### config.mk
export PLATFORM = asap7
export DESIGN_NAME = if_id_pipe_reg
export DESIGN_NICKNAME = d
export VERILOG_FILES = /design/src/rtl/if_id_pipe_reg.sv
export SDC_FILE = /design/constraint.sdc
export NUM_CORES = 1
export LEC_CHECK = 0
export CAP_MARGIN = 20
export CORE_MARGIN = 1.2
export CORE_UTILIZATION = 65
export CORNER = WC
export CTS_BUF_LIST = BUFx4_ASAP7_75t_R
export CTS_CLUSTER_DIAMETER = 20
export CTS_CLUSTER_SIZE = 24
export DETAILED_ROUTE_END_ITERATION = 16
export DONT_BUFFER_PORTS = 1
export GPL_ROUTABILITY_DRIVEN = 1
export PLACE_DENSITY_LB_ADDON = 0.2
export SYNTH_ARGS = -nofsm -noshare
export SYNTH_HDL_FRONTEND = slang
export SYNTH_SLANG_ARGS = --single-unit
### constraint.sdc
# times in ps, capacitances in fF
create_clock -name clk -period 500 [get_ports clk]
set_input_delay 50 -clock clk [delete_from_list [all_inputs] [get_ports clk]]
set_output_delay 50 -clock clk [all_outputs]
set_load 5 [all_outputs]
### src/rtl/if_id_pipe_reg.sv
// IF/ID pipeline register with a valid/ready handshake and a two-entry skid buffer.
// The upstream ready is a flop, and saturating stall/flush counters are kept for debug.
module if_id_pipe_reg #(
    parameter int unsigned        INSTR_W   = 32,
    parameter int unsigned        PC_W      = 32,
    parameter logic [INSTR_W-1:0] NOP_INSTR = '0,
    parameter int unsigned        CNT_W     = 16
) (
    input  logic               clk,
    input  logic               rst_n,
    input  logic               inValid,
    output logic               inReady,
    input  logic [INSTR_W-1:0] instructionIn,
    input  logic [PC_W-1:0]    PCplus4In,
    input  logic               IF_Flush,
    output logic               outValid,
    input  logic               outReady,
    output logic [INSTR_W-1:0] instructionOut,
    output logic [PC_W-1:0]    PCplus4Out,
    output logic [CNT_W-1:0]   stallCount,
    output logic [CNT_W-1:0]   flushCount
);

    typedef enum logic [1:0] {StEmpty, StMain, StFull} state_e;

    localparam logic [CNT_W-1:0] CntMax = '1;
    localparam logic [CNT_W-1:0] CntOne = 1;

    state_e             st_q, st_d;
    logic               in_ready_q, in_ready_d;
    logic               out_valid_q, out_valid_d;
    logic [INSTR_W-1:0] main_instr_q, main_instr_d;
    logic [PC_W-1:0]    main_pc_q, main_pc_d;
    logic [INSTR_W-1:0] skid_instr_q, skid_instr_d;
    logic [PC_W-1:0]    skid_pc_q, skid_pc_d;
    logic [CNT_W-1:0]   stall_cnt_q, stall_cnt_d;
    logic [CNT_W-1:0]   flush_cnt_q, flush_cnt_d;

    logic accept;
    logic deliver;
    logic stall_evt;

    assign accept    = inValid & in_ready_q;
    assign deliver   = out_valid_q & outReady;
    assign stall_evt = out_valid_q & ~outReady;

    always_comb begin
        st_d         = st_q;
        in_ready_d   = in_ready_q;
        out_valid_d  = out_valid_q;
        main_instr_d = main_instr_q;
        main_pc_d    = main_pc_q;
        skid_instr_d = skid_instr_q;
        skid_pc_d    = skid_pc_q;

        if (IF_Flush) begin
            // Squash everything held and anything accepted this cycle.
            st_d         = StEmpty;
            in_ready_d   = 1'b1;
            out_valid_d  = 1'b0;
            main_instr_d = NOP_INSTR;
            main_pc_d    = PCplus4In;
        end else begin
            unique case (st_q)
                StEmpty: begin
                    if (accept) begin
                        st_d         = StMain;
                        out_valid_d  = 1'b1;
                        main_instr_d = instructionIn;
                        main_pc_d    = PCplus4In;
                    end
                end
                StMain: begin
                    if (accept && deliver) begin
                        main_instr_d = instructionIn;
                        main_pc_d    = PCplus4In;
                    end else if (accept) begin
                        // Decode stalled: park the new instruction and drop ready.
                        st_d         = StFull;
                        in_ready_d   = 1'b0;
                        skid_instr_d = instructionIn;
                        skid_pc_d    = PCplus4In;
                    end else if (deliver) begin
                        st_d         = StEmpty;
                        out_valid_d  = 1'b0;
                        main_instr_d = NOP_INSTR;
                    end
                end
                StFull: begin
                    if (deliver) begin
                        st_d         = StMain;
                        in_ready_d   = 1'b1;
                        main_instr_d = skid_instr_q;
                        main_pc_d    = skid_pc_q;
                    end
                end
                default: begin
                    st_d         = StEmpty;
                    in_ready_d   = 1'b1;
                    out_valid_d  = 1'b0;
                    main_instr_d = NOP_INSTR;
                end
            endcase
        end
    end

    always_comb begin
        stall_cnt_d = stall_cnt_q;
        flush_cnt_d = flush_cnt_q;
        if (stall_evt && (stall_cnt_q != CntMax)) begin
            stall_cnt_d = stall_cnt_q + CntOne;
        end
        if (IF_Flush && (flush_cnt_q != CntMax)) begin
            flush_cnt_d = flush_cnt_q + CntOne;
        end
    end

    always_ff @(posedge clk) begin
        if (!rst_n) begin
            st_q         <= StEmpty;
            in_ready_q   <= 1'b1;
            out_valid_q  <= 1'b0;
            main_instr_q <= NOP_INSTR;
            main_pc_q    <= '0;
            skid_instr_q <= '0;
            skid_pc_q    <= '0;
            stall_cnt_q  <= '0;
            flush_cnt_q  <= '0;
        end else begin
            st_q         <= st_d;
            in_ready_q   <= in_ready_d;
            out_valid_q  <= out_valid_d;
            main_instr_q <= main_instr_d;
            main_pc_q    <= main_pc_d;
            skid_instr_q <= skid_instr_d;
            skid_pc_q    <= skid_pc_d;
            stall_cnt_q  <= stall_cnt_d;
            flush_cnt_q  <= flush_cnt_d;
        end
    end

    assign inReady        = in_ready_q;
    assign outValid       = out_valid_q;
    assign instructionOut = main_instr_q;
    assign PCplus4Out     = main_pc_q;
    assign stallCount     = stall_cnt_q;
    assign flushCount     = flush_cnt_q;

endmodule
* Yosys cells after proc, flatten, opt, wreduce, memory -nomap -nowiden *
Index checks and enable logic that the tools add are counted.

storage, ports and cells
  bits in registers = 164
  output and inout bits = 98
  logic and storage cells = 74

operators by class
  add/subtract/negate cells = 2
  equality and inequality tests = 16
  multiplexer cells = 26
  bitwise logic cells = 9
  reduce and logical (&&, ||, !) cells = 12

operators by type and width
  operator                 number
  $mux W32                 9
  $pmux W32 S3             2
  $add A16 B1 Y16 const B  2
  $ne A16 B16 Y1 const B   2
  $reduce_and A4 Y1        5
  $ne A3 B3 Y1 const B     6
  $ne A2 B2 Y1 const B     6
  $mux W2                  5
  $mux W1                  7
  $not A1 Y1               6
  $pmux W1 S3              2
  $pmux W2 S3              1
  $reduce_and A5 Y1        1
  $reduce_bool A4 Y1       1
  $and A1 B1 Y1            3
  $logic_and A1 B1 Y1      3
  $eq A2 B1 Y1 const B     1
  $eq A2 B2 Y1 const B     1
  $logic_not A2 Y1         1
  $reduce_or A2 Y1         1

* Longest topological paths before layout *
Gate-level depths: netlist (run 1).

  depth in word-level cells = 5
  gate-level depth with buffers = 8
  mapped depth without buffers = 5

* Worst setup path after synthesis (run 1) *
No wires, ideal clock.

  kind = flip-flop to flip-flop
  start = register out_valid_q, in the netlist outValid
  end = register skid_instr_q[25]
  setup time = 27.6 ps
  arrival = 421.1 ps
  setup slack = 51.4 ps
  cell stages (with the launch flop) = 9
  clock period less this slack = 448.6 ps
  path through = DFFHQNx1 -> INVx2 -> AO21x1 -> OR3x1 -> BUFx3 -> BUFx2 -> NAND2x1 -> OA211x2 -> BUFx2

between the ends
  longest elaborated chain between the ends = 4

ends and longest elaborated chain
  item                         line  RTL
  start, declared              31    logic out_valid_q, out_valid_d;
  start signal, assigned       132   out_valid_q <= out_valid_d;
  $and A1 B1 Y1                44    assign deliver = out_valid_q & outReady;
  $logic_and A1 B1 Y1          74    if (accept && deliver) begin
  $not A1 Y1 (no line)         -
  $reduce_and A4 Y1 (no line)  -
  end signal, assigned         135   skid_instr_q <= skid_instr_d;
  end, declared                34    logic [INSTR_W-1:0] skid_instr_q, skid_instr_d;

Every way passes these cells.
A chain may end at the register's enable or synchronous reset.

* Worst setup path after layout (run 1) *
  start = register out_valid_q, in the netlist outValid
  end = register main_instr_q[28], in the netlist instructionOut[28]

between the ends
  longest elaborated chain between the ends = 4

ends and longest elaborated chain
  item                                                                line  RTL
  $and A1 B1 Y1 *                                                     44
  $logic_and A1 B1 Y1                                                 74
  $ne A3 B3 Y1 (no line) / $mux W32 (equally long branches)           -
  $reduce_and A4 Y1 (no line) / $pmux W32 S3 (equally long branches)  -
  end signal, assigned                                                133   main_instr_q <= main_instr_d;
  end, declared                                                       32    logic [INSTR_W-1:0] main_instr_q, main_instr_d;

Mark *: on every way between the ends. The rest lies on a longest branch, timed or not.

==> metrics, run 1 <==
status complete, no violations; Overall Power 0.602 mW; routed wire length 2210 um; core box area about 170 sq um; area post-placement ~110 sq um; Power Density about 4800 nW/um^2; HPWL after DPL ~1400 um; CTS tree built; VDD IR max approximately 1.9 mV; final antenna diode count 0; area share of the largest cell type after synthesis 41.7%; Root Driver BUFx4; syn nets about 1000; crit path buf inv count 2; DIE AREA between 200 and 250 sq um; initial DRC count 273; main combinational cell family by area after synthesis simple AND/OR/NAND/NOR gates; max_cap viols 0; fin nets ~1100; Synth cell types 33; XOR/XNOR Fraction of Synth Area under 10%; postcts setup bufs 0; Fin. Hold Viols 0; clk sinks 164; Clock Path Buffers 2; register area share after synthesis 41.7%; Worst Path Arrival about 580 ps; CP delay by family, top compound AO/OA/AOI/OAI gates; LEAKAGE 1580 nW; vias in the first global route 7434; largest area contributor in the netlist DFFHQNx1; DIE HEIGHT between 15 and 20 um; area share of and/or/nand/nor cells after synthesis a little under a quarter; cts bufs inserted 17; Cell Int Power between 0.4 and 0.5 mW; share of layout cells above drive strength 1 between 40% and 50%; first-pass detailed-route iteration total 4; Worst Tran Pin Value 314 ps; worst clock skew between 10 and 15 ps; Avg Inst Size Synth between 0.1 and 0.15 sq um; compound-gate portion of the synthesized area between 20% and 30%; WP data required approximately 590 ps; worst min path class in -> reg; Total GRT Usage between 10% and 20%; vias per inst between 7 and 8; Rows 48; Setup TNS 0 ps; first-pass GRT wire length about 3500 um; Final Slew Violations 0; Yosys reg bits between 150 and 200; DP Worst Slack a little over 30 ps; GRT overflow 0; Peak Freq between 2000 and 2500 MHz; Placed Cells 916; I/O pin cnt between 150 and 200; Fin Hold WS approximately 7.9 ps; CTS H-tree depth 4; switching share of power 29.0%; Sw Pwr between 0.15 and 0.2 mW; critical-path cell list INVx2, BUFx2, AND4x2, OA21x2, AO221x1, AND3x1; Final min period ~490 ps; count of input and output buffers 0; drc violations 0; Clock Power Share 30.1%; final setup violation count 0; Worst Setup Slack, final around 13 ps; Layout area overhead 10.1%; Cells after Synth 928; final clock period utilization by the worst path about 97%; Synth Warn # 1; Multi-input gate area slightly above 50 sq um; Finished Layout Cells about 1100; Starting Density 66.9%; Design Area, Final 126 sq um; largest net degree at the start of global routing ~130; vias around 8000; crit-path max cell delay around 110 ps; ANT nets after route 0; clock latency on the worst-skew pair around 110 ps; Primary FF master, synth DFFHQNx1; endpoint type of the worst setup path flip-flop; Max-slew headroom approximately 1.8%; post-synthesis adder-cell area fraction 0%; fraction of registers with async set/reset 0%; CP startpoint kind flip-flop; WS Path Type reg -> reg; Reg area between 40 and 50 sq um; Slowest-stage cell, CP DFFHQNx1; Synth area leaders DFFHQNx1, NAND2x1, OA211x2; unrepaired setup endpoints after global routing false; synthesized area 115 sq um; Fill cells slightly below 800; Seq pwr share 54.3%; drt wl/cell ~2.0 um; Gate power share around 16%; final design utilization between 70% and 80%; GPL Wtd Cong 0.569; die width 15.7 um; Crit Path Max Fanout 32; CTS clock-pin slew for the worst setup and hold paths between 40 and 50 ps
worst register-to-register path, delay by kind of cell, from the launching register on:
family | cells | stage delay, ps
DFF | 1 | 114
and+or+nand+nor | 2 | 100
AOI/OAI and AO/OA | 2 | 171
buffers and inverters | 2 | 81
cells by family after synthesis:
group | Yosys count
and+or+nand+nor | 290
DFF | 164
xor gates and xnor gates | 11
buffers and inverters | 266
AOI/OAI and AO/OA | 197
area by class of cell:
| type | count | area share [%] |
|---|---|---|
| Timing Repair Buffer | 197 | 11.9 |
| Sequential cell | 164 | 37.9 |
| Tap cell | 96 | 2.22 |
| Inverter | 137 | 4.77 |
| Multi-Input combinational cell | 498 | 40.5 |
| Clock inverter | 13 | 1.14 |
| Clock buffer | 19 | 1.54 |
synthesized netlist by cell type (2+ instances only):
library cell / instances
AOI211x1: 2
INVx2: 2
AND3x1: 49
DFFHQNx1: 164
AO221x1: 33
BUFx6f: 2
NAND2x1: 141
AND2x2: 15
NOR2x1: 41
OR4x1: 14
OR3x1: 11
OA21x2: 42
XNOR2x2: 8
BUFx3: 8
OR4x2: 2
AO21x1: 8
OR2x2: 5
OA211x2: 102
OR5x1: 3
BUFx2: 119
OAI21x1: 8
XNOR2x1: 2
INVx1: 135
OR2x4: 2
NOR3x1: 2
worst paths after layout:
path,startpoint,end,cells past startpoint,slack (ps)
setup / recovery,outValid,instructionOut[28],6,13
hold / removal,PCplus4In[7],skid_pc_q[7],3,8
setup reg to reg,outValid,instructionOut[28],6,13
hold reg to reg,stallCount[15],stallCount[14],1,83
state kept, by name, indices dropped and copies added (netlist names):
signal / flops
PCplus4Out: 32
flushCount: 16
inReady: 1
instructionOut: 32
outValid: 1
skid_instr_q: 32
skid_pc_q: 32
st_q: 2
stallCount: 16
repair_timing:
item,4_1_cts,5_1_grt
hold endpoints to repair,164,9
endpoints found under the setup margin,0,25
hold buffers,167,9
power by group through the flow:
stage / logic, mW / clock network (mW) / registers, mW
global placement: 0.0703 / 0 / 0.340
global route: 0.0978 / 0.192 / 0.328
CTS: 0.0922 / 0.182 / 0.327
finish: 0.0937 / 0.181 / 0.327
floorplan: 0.0729 / 0 / 0.339
detailed placement: 0.0712 / 0 / 0.340
per-layer routing:
| metal | vias up | wire length, um | track usage, % |
|---|---|---|---|
| M1 | 3176 | - | - |
| M2 | 4201 | 783 | 23.5 |
| M3 | 551 | 1080 | 21.7 |
| M4 | 106 | 244 | 3.93 |
| M5 | 0 | 104 | 3.56 |
| M6 | 0 | 0 | 0 |
| M7 | - | 0 | 0 |
cell usage in the layout, fill, tap and decap left out, types with 2 or more instances in the layout:
cell	Yosys	layout
AND2x2	15	15
AND3x1	49	49
BUFx3	8	2
OR4x1	14	14
DFFHQNx1	164	164
BUFx4	0	19
OR2x4	2	2
INVx2	2	3
OR3x2	1	2
OR4x2	2	2
XNOR2x1	2	2
NOR3x1	2	2
BUFx2	119	185
NAND2x1	141	141
OR2x2	5	5
BUFx5	0	3
AOI211x1	2	2
OA211x2	102	102
OAI21x1	8	8
OA21x2	42	42
INVx1	135	135
BUFx6f	2	6
INVx4	0	6
OR3x1	11	10
INVx6	0	4
NOR2x1	41	41
OR5x1	3	3
AO221x1	33	32
XNOR2x2	8	8
AO21x1	8	8
(Power assumes the default switching activity.)
==> run 2: changes to the inputs <==
--- a/config.mk
+++ b/config.mk
@@ -15,7 +15,9 @@
 export DETAILED_ROUTE_END_ITERATION = 16
 export DONT_BUFFER_PORTS = 1
 export GPL_ROUTABILITY_DRIVEN = 1
+export HOLD_SLACK_MARGIN = 8.0
 export PLACE_DENSITY_LB_ADDON = 0.2
+export SETUP_SLACK_MARGIN = 40.0
 export SYNTH_ARGS = -nofsm -noshare
 export SYNTH_HDL_FRONTEND = slang
 export SYNTH_SLANG_ARGS = --single-unit
==> metrics, run 2 (synthesis gave the netlist of run 1 again) <==
WS Path Type reg -> reg; critical-path cell list OR4x1, OR3x1, OAI21x1, OR3x1, AND3x1, BUFx2; drc violations 0; Fin. Hold Viols 0; Hold Path Origin IF_Flush; count of input and output buffers 0; Layout area overhead 14.0%; GRT overflow 0; worst hold endpoint PCplus4Out[21]; VDD IR max roughly 2.0 mV; ANT nets after route 0; Peak Freq 2220 MHz; max_cap viols 0; final antenna diode count 0; Fin Hold WS 14.3 ps; Rows 48; reg2reg start flushCount[6]; first-pass GRT wire length between 3000 and 4000 um; Crit Path Max Fanout 6; final clock period utilization by the worst path 90.1%; Starting Density 66.9%; Max-slew headroom between 30% and 40%; cts bufs inserted 17; first-pass detailed-route iteration total 4; final setup violation count 0; Total GRT Usage about 11%; Multi-input gate area between 50 and 60 sq um; Worst Tran Pin Value approximately 210 ps; crit path buf inv count 1; Clock Path Buffers 2; fin nets 1142; FF-to-FF End flushCount[2]; Design Area, Final roughly 130 sq um; CP delay by family, top simple AND/OR/NAND/NOR gates; DIE HEIGHT about 16 um; hold path depth 3; vias per inst just over 7; CTS tree built; drt wl/cell approximately 2 um; most frequent cells in the layout BUFx2, DFFHQNx1, NAND2x1, INVx1, OA211x2; Worst Setup Slack, final around 49 ps; Worst path most repeated cell OR3x1; Finished Layout Cells around 1200; DIE AREA approximately 250 sq um; Worst Path Arrival about 540 ps; LEAKAGE around 1600 nW; CTS H-tree depth 4; Placed Cells 916; flop2flop setup slack 49 ps; Setup TNS 0 ps; status complete, no violations; final design utilization ~76%; worst min path class in -> reg; Reg area between 40 and 50 sq um; HPWL after DPL around 1400 um; area post-placement roughly 110 sq um; CP startpoint kind flip-flop; Slowest-stage cell, CP DFFHQNx1; largest net degree at the start of global routing between 100 and 150; Fill cells about 700; WP data required just under 600 ps; routed wire length 2360 um; worst clock skew around 11 ps; GPL Wtd Cong between 0.5 and 0.6; unrepaired setup endpoints after global routing true; initial DRC count 279; endpoint type of the worst setup path flip-flop; clock latency on the worst-skew pair between 100 and 150 ps; CTS clock-pin slew for the worst setup and hold paths about 42 ps; number of cells on the worst reg-to-reg path 6; most common cell after layout, fill and taps aside BUFx2; clk sinks 164; I/O pin cnt approximately 170; vias in the first global route between 7000 and 8000; core box area 171 sq um; Power Density between 4000 and 5000 nW/um^2; DP Worst Slack 30.9 ps; die width 15.7 um; vias between 8000 and 9000; Root Driver BUFx4; Final Slew Violations 0; Final min period around 450 ps; share of layout cells above drive strength 1 43.6%; crit-path max cell delay roughly 110 ps; Overall Power 0.608 mW
==> run 2: cell count changes in the layout (fill, tap and decap cells not counted), sizes merged <==
| cell | delta |
|---|---|
| BUF | +57 |
| OA21 | +1 |
==> run 2: worst min-delay path, stage by stage <==
cell and delay, ps:
AO221x2 41, NOR2x1 22, OA21x2 36
==> run 2: worst max path at each step <==
stage                  start  slack [ps]                  to  depth (start not counted)
5_1_grt        flushCount[6]          37       flushCount[2]                          6
3_3_place_gp        outValid          38   instructionOut[6]                          6
6_report       flushCount[6]          49       flushCount[2]                          6
4_1_cts              st_q[1]          34    skid_instr_q[10]                          6
2_1_floorplan       outValid          51    skid_instr_q[25]                          8
3_5_place_dp        outValid          31  instructionOut[19]                          7
==> run 2: per-layer routing <==
| metal | global-route usage [%] | vias up | wire (um) | part of all wire (%) |
|---|---|---|---|---|
| M2 | 25.0 | 4402 | 818 | 35 |
| M5 | 3.61 | 0 | 105 | 4.5 |
| M3 | 22.6 | 619 | 1160 | 49 |
| M6 | 0 | 0 | 0 | 0 |
| M1 | - | 3294 | - | - |
| M4 | 3.88 | 106 | 274 | 12 |
| M7 | 0 | - | 0 | 0 |
==> run 2: what timing repair did <==
action,CTS,global route
setup endpoints to repair,50,93
cloned,1,0
hold endpoints to repair,164,37
pin swaps,1,1
setup buffers,1,3
hold buffers,191,38
==> run 2: power by group <==
group	switching, mW	leakage [nW]	internal [mW]
clock	0.116	52.9	0.0656
sequential	0.00844	430	0.318
combinational	0.0523	1160	0.0461
total	0.177	1640	0.430
==> run 2: area by class of cell <==
cell class / count / share of cell area [%]
multi-input combinational: 499 / 39.3
clock inverter: 13 / 1.10
sequential: 164 / 36.6
timing repair buffer: 254 / 14.8
clock buffer: 19 / 1.48
tap: 96 / 2.14
inverter: 137 / 4.61
==> run 3: changes to the inputs <==
--- a/config.mk
+++ b/config.mk
@@ -5,15 +5,15 @@
 export SDC_FILE = /design/constraint.sdc
 export NUM_CORES = 1
 export LEC_CHECK = 0
+export BUFFER_PORTS_ARGS = -buffer_cell BUFx2_ASAP7_75t_R
 export CAP_MARGIN = 20
 export CORE_MARGIN = 1.2
-export CORE_UTILIZATION = 65
+export CORE_UTILIZATION = 58
 export CORNER = WC
 export CTS_BUF_LIST = BUFx4_ASAP7_75t_R
 export CTS_CLUSTER_DIAMETER = 20
 export CTS_CLUSTER_SIZE = 24
 export DETAILED_ROUTE_END_ITERATION = 16
-export DONT_BUFFER_PORTS = 1
 export GPL_ROUTABILITY_DRIVEN = 1
 export HOLD_SLACK_MARGIN = 8.0
 export PLACE_DENSITY_LB_ADDON = 0.2
==> metrics, run 3 (synthesis gave the netlist of run 1 again) <==
Sw Pwr 0.171 mW; Clock Path Buffers 2; status complete, no violations; Hold Path Origin PCplus4In[18]; DIE AREA approximately 270 sq um; I/O pin cnt 167; initial DRC count approximately 280; layer with the highest usage M2; LEAKAGE 1720 nW; CP startpoint kind flip-flop; DIE HEIGHT 16.5 um; VDD IR max 1.77 mV; Worst Tran Pin Value between 200 and 250 ps; final clock period utilization by the worst path just over 90%; switching share of power about 28%; Total GRT Usage under 10%; Slowest-stage cell, CP DFFHQNx1; CP delay by family, top compound AO/OA/AOI/OAI gates; Setup TNS 0 ps; Layout area overhead 16.9%; endpoint type of the worst setup path flip-flop; Power Density 4520 nW/um^2; first-pass detailed-route iteration total 4; Placed Cells 1084; WS Path Type reg -> reg; final setup violation count 0; worst clock skew 9.10 ps; worst hold endpoint skid_pc_q[18]; Root Driver BUFx4; Crit Path Max Fanout 47; Overall Power about 0.61 mW; GRT overflow 0; hold path depth 3; ANT nets after route 0; largest net degree at the start of global routing 63; Peak Freq ~2200 MHz; number of cells on the worst reg-to-reg path 6; M3 Use GR 18.6%; Final min period 456 ps; Seq pwr share between 50% and 60%; cts bufs inserted 17; most frequent cells in the layout BUFx2, DFFHQNx1, NAND2x1, INVx1, OA211x2; count of input and output buffers about 170; fin nets ~1200; FF-to-FF End PCplus4Out[2]; Worst Setup Slack, final approximately 44 ps; Cell Int Power ~0.43 mW; critical-path cell list BUFx2, AND3x1, AO221x2, BUFx6f, OA211x2, OA21x2; CTS clock-pin slew for the worst setup and hold paths 43 ps; GPL Wtd Cong about 0.54; unrepaired setup endpoints after global routing false; clock latency on the worst-skew pair approximately 110 ps; Finished Layout Cells roughly 1200; crit-path max cell delay 108 ps; vias a little over 8000; Max-slew headroom between 30% and 40%; drc violations 0; die width roughly 16 um; worst min path class in -> reg; HPWL after DPL between 1000 and 1500 um; final antenna diode count 0; Fin. Hold Viols 0; WP data required between 600 and 700 ps; drt wl/cell roughly 1.8 um; most common cell after layout, fill and taps aside BUFx2; reg2reg start st_q[1]; Rows 51; CTS tree built; routing usage on M2 between 20% and 30%; Gate power share 17.4%; Starting Density between 50% and 60%; M4 usage under 10%; final design utilization around 70%; CTS H-tree depth 4; vias per inst between 6 and 7; crit path buf inv count 2; first-pass GRT wire length 3400 um; clk sinks 164; DP Worst Slack roughly 53 ps; flop2flop setup slack between 40 and 50 ps; routed wire length between 2000 and 2500 um; Clock Power Share between 20 and 30%; max_cap viols 0; Worst Path Arrival 563 ps; Final Slew Violations 0; share of layout cells above drive strength 1 between 40 and 50%; vias in the first global route 7548; core box area 193 sq um
[run 3: final cells by class]
type                            count  area [sq um]
Clock inverter                     12          1.05
Inverter                          137          6.02
Timing Repair Buffer              306          23.0
Tap cell                          102          2.97
Multi-Input combinational cell    498          51.2
Clock buffer                       19          1.94
Sequential cell                   164          47.8
Fill cell                        1027          58.6
[run 3: power groups by stage]
stage	Clock [mW]	Combinational, mW	Sequential, mW
after floorplan	0	0.0729	0.339
after global placement	0	0.0916	0.340
after detailed placement	0	0.0920	0.340
after CTS	0.175	0.100	0.327
after global routing	0.184	0.110	0.328
final	0.173	0.105	0.327
[run 3: worst max-delay path by stage]
stage                                  end  startpoint  cells past startpoint
final                        PCplus4Out[2]     st_q[1]                      6
after floorplan           skid_instr_q[25]    outValid                      8
after global placement      PCplus4Out[27]    outValid                      6
after CTS                 skid_instr_q[27]     st_q[1]                      6
after detailed placement     skid_pc_q[10]     st_q[1]                      6
after global routing        stallCount[11]    outValid                      6
[run 3: per-stage QoR]
stage	area [sq um]	hold WS, ps
after global placement	122	84.4
after floorplan	115	80.1
final	134	14.9
after detailed placement	122	84.8
after global routing	134	8.14
after CTS	131	8.15
[run 3: repair_timing]
action                                 4_1_cts  5_1_grt
setup buffers                                0        3
endpoints found under the hold margin       99       41
gates resized for setup                      0        2
setup endpoints to repair                    0       96
hold buffers                                79       41
[run 3: worst min-delay path, cell delays in order]
cell and delay (ps):
BUFx2 23, BUFx2 28, OA211x2 47
[run 3: per-layer routing]
layer  part of all wire (%)  wire (um)
M7                        0          0
M6                        0          0
M5                      4.5        100
M4                      9.8        219
M3                       48       1060
M2                       38        840
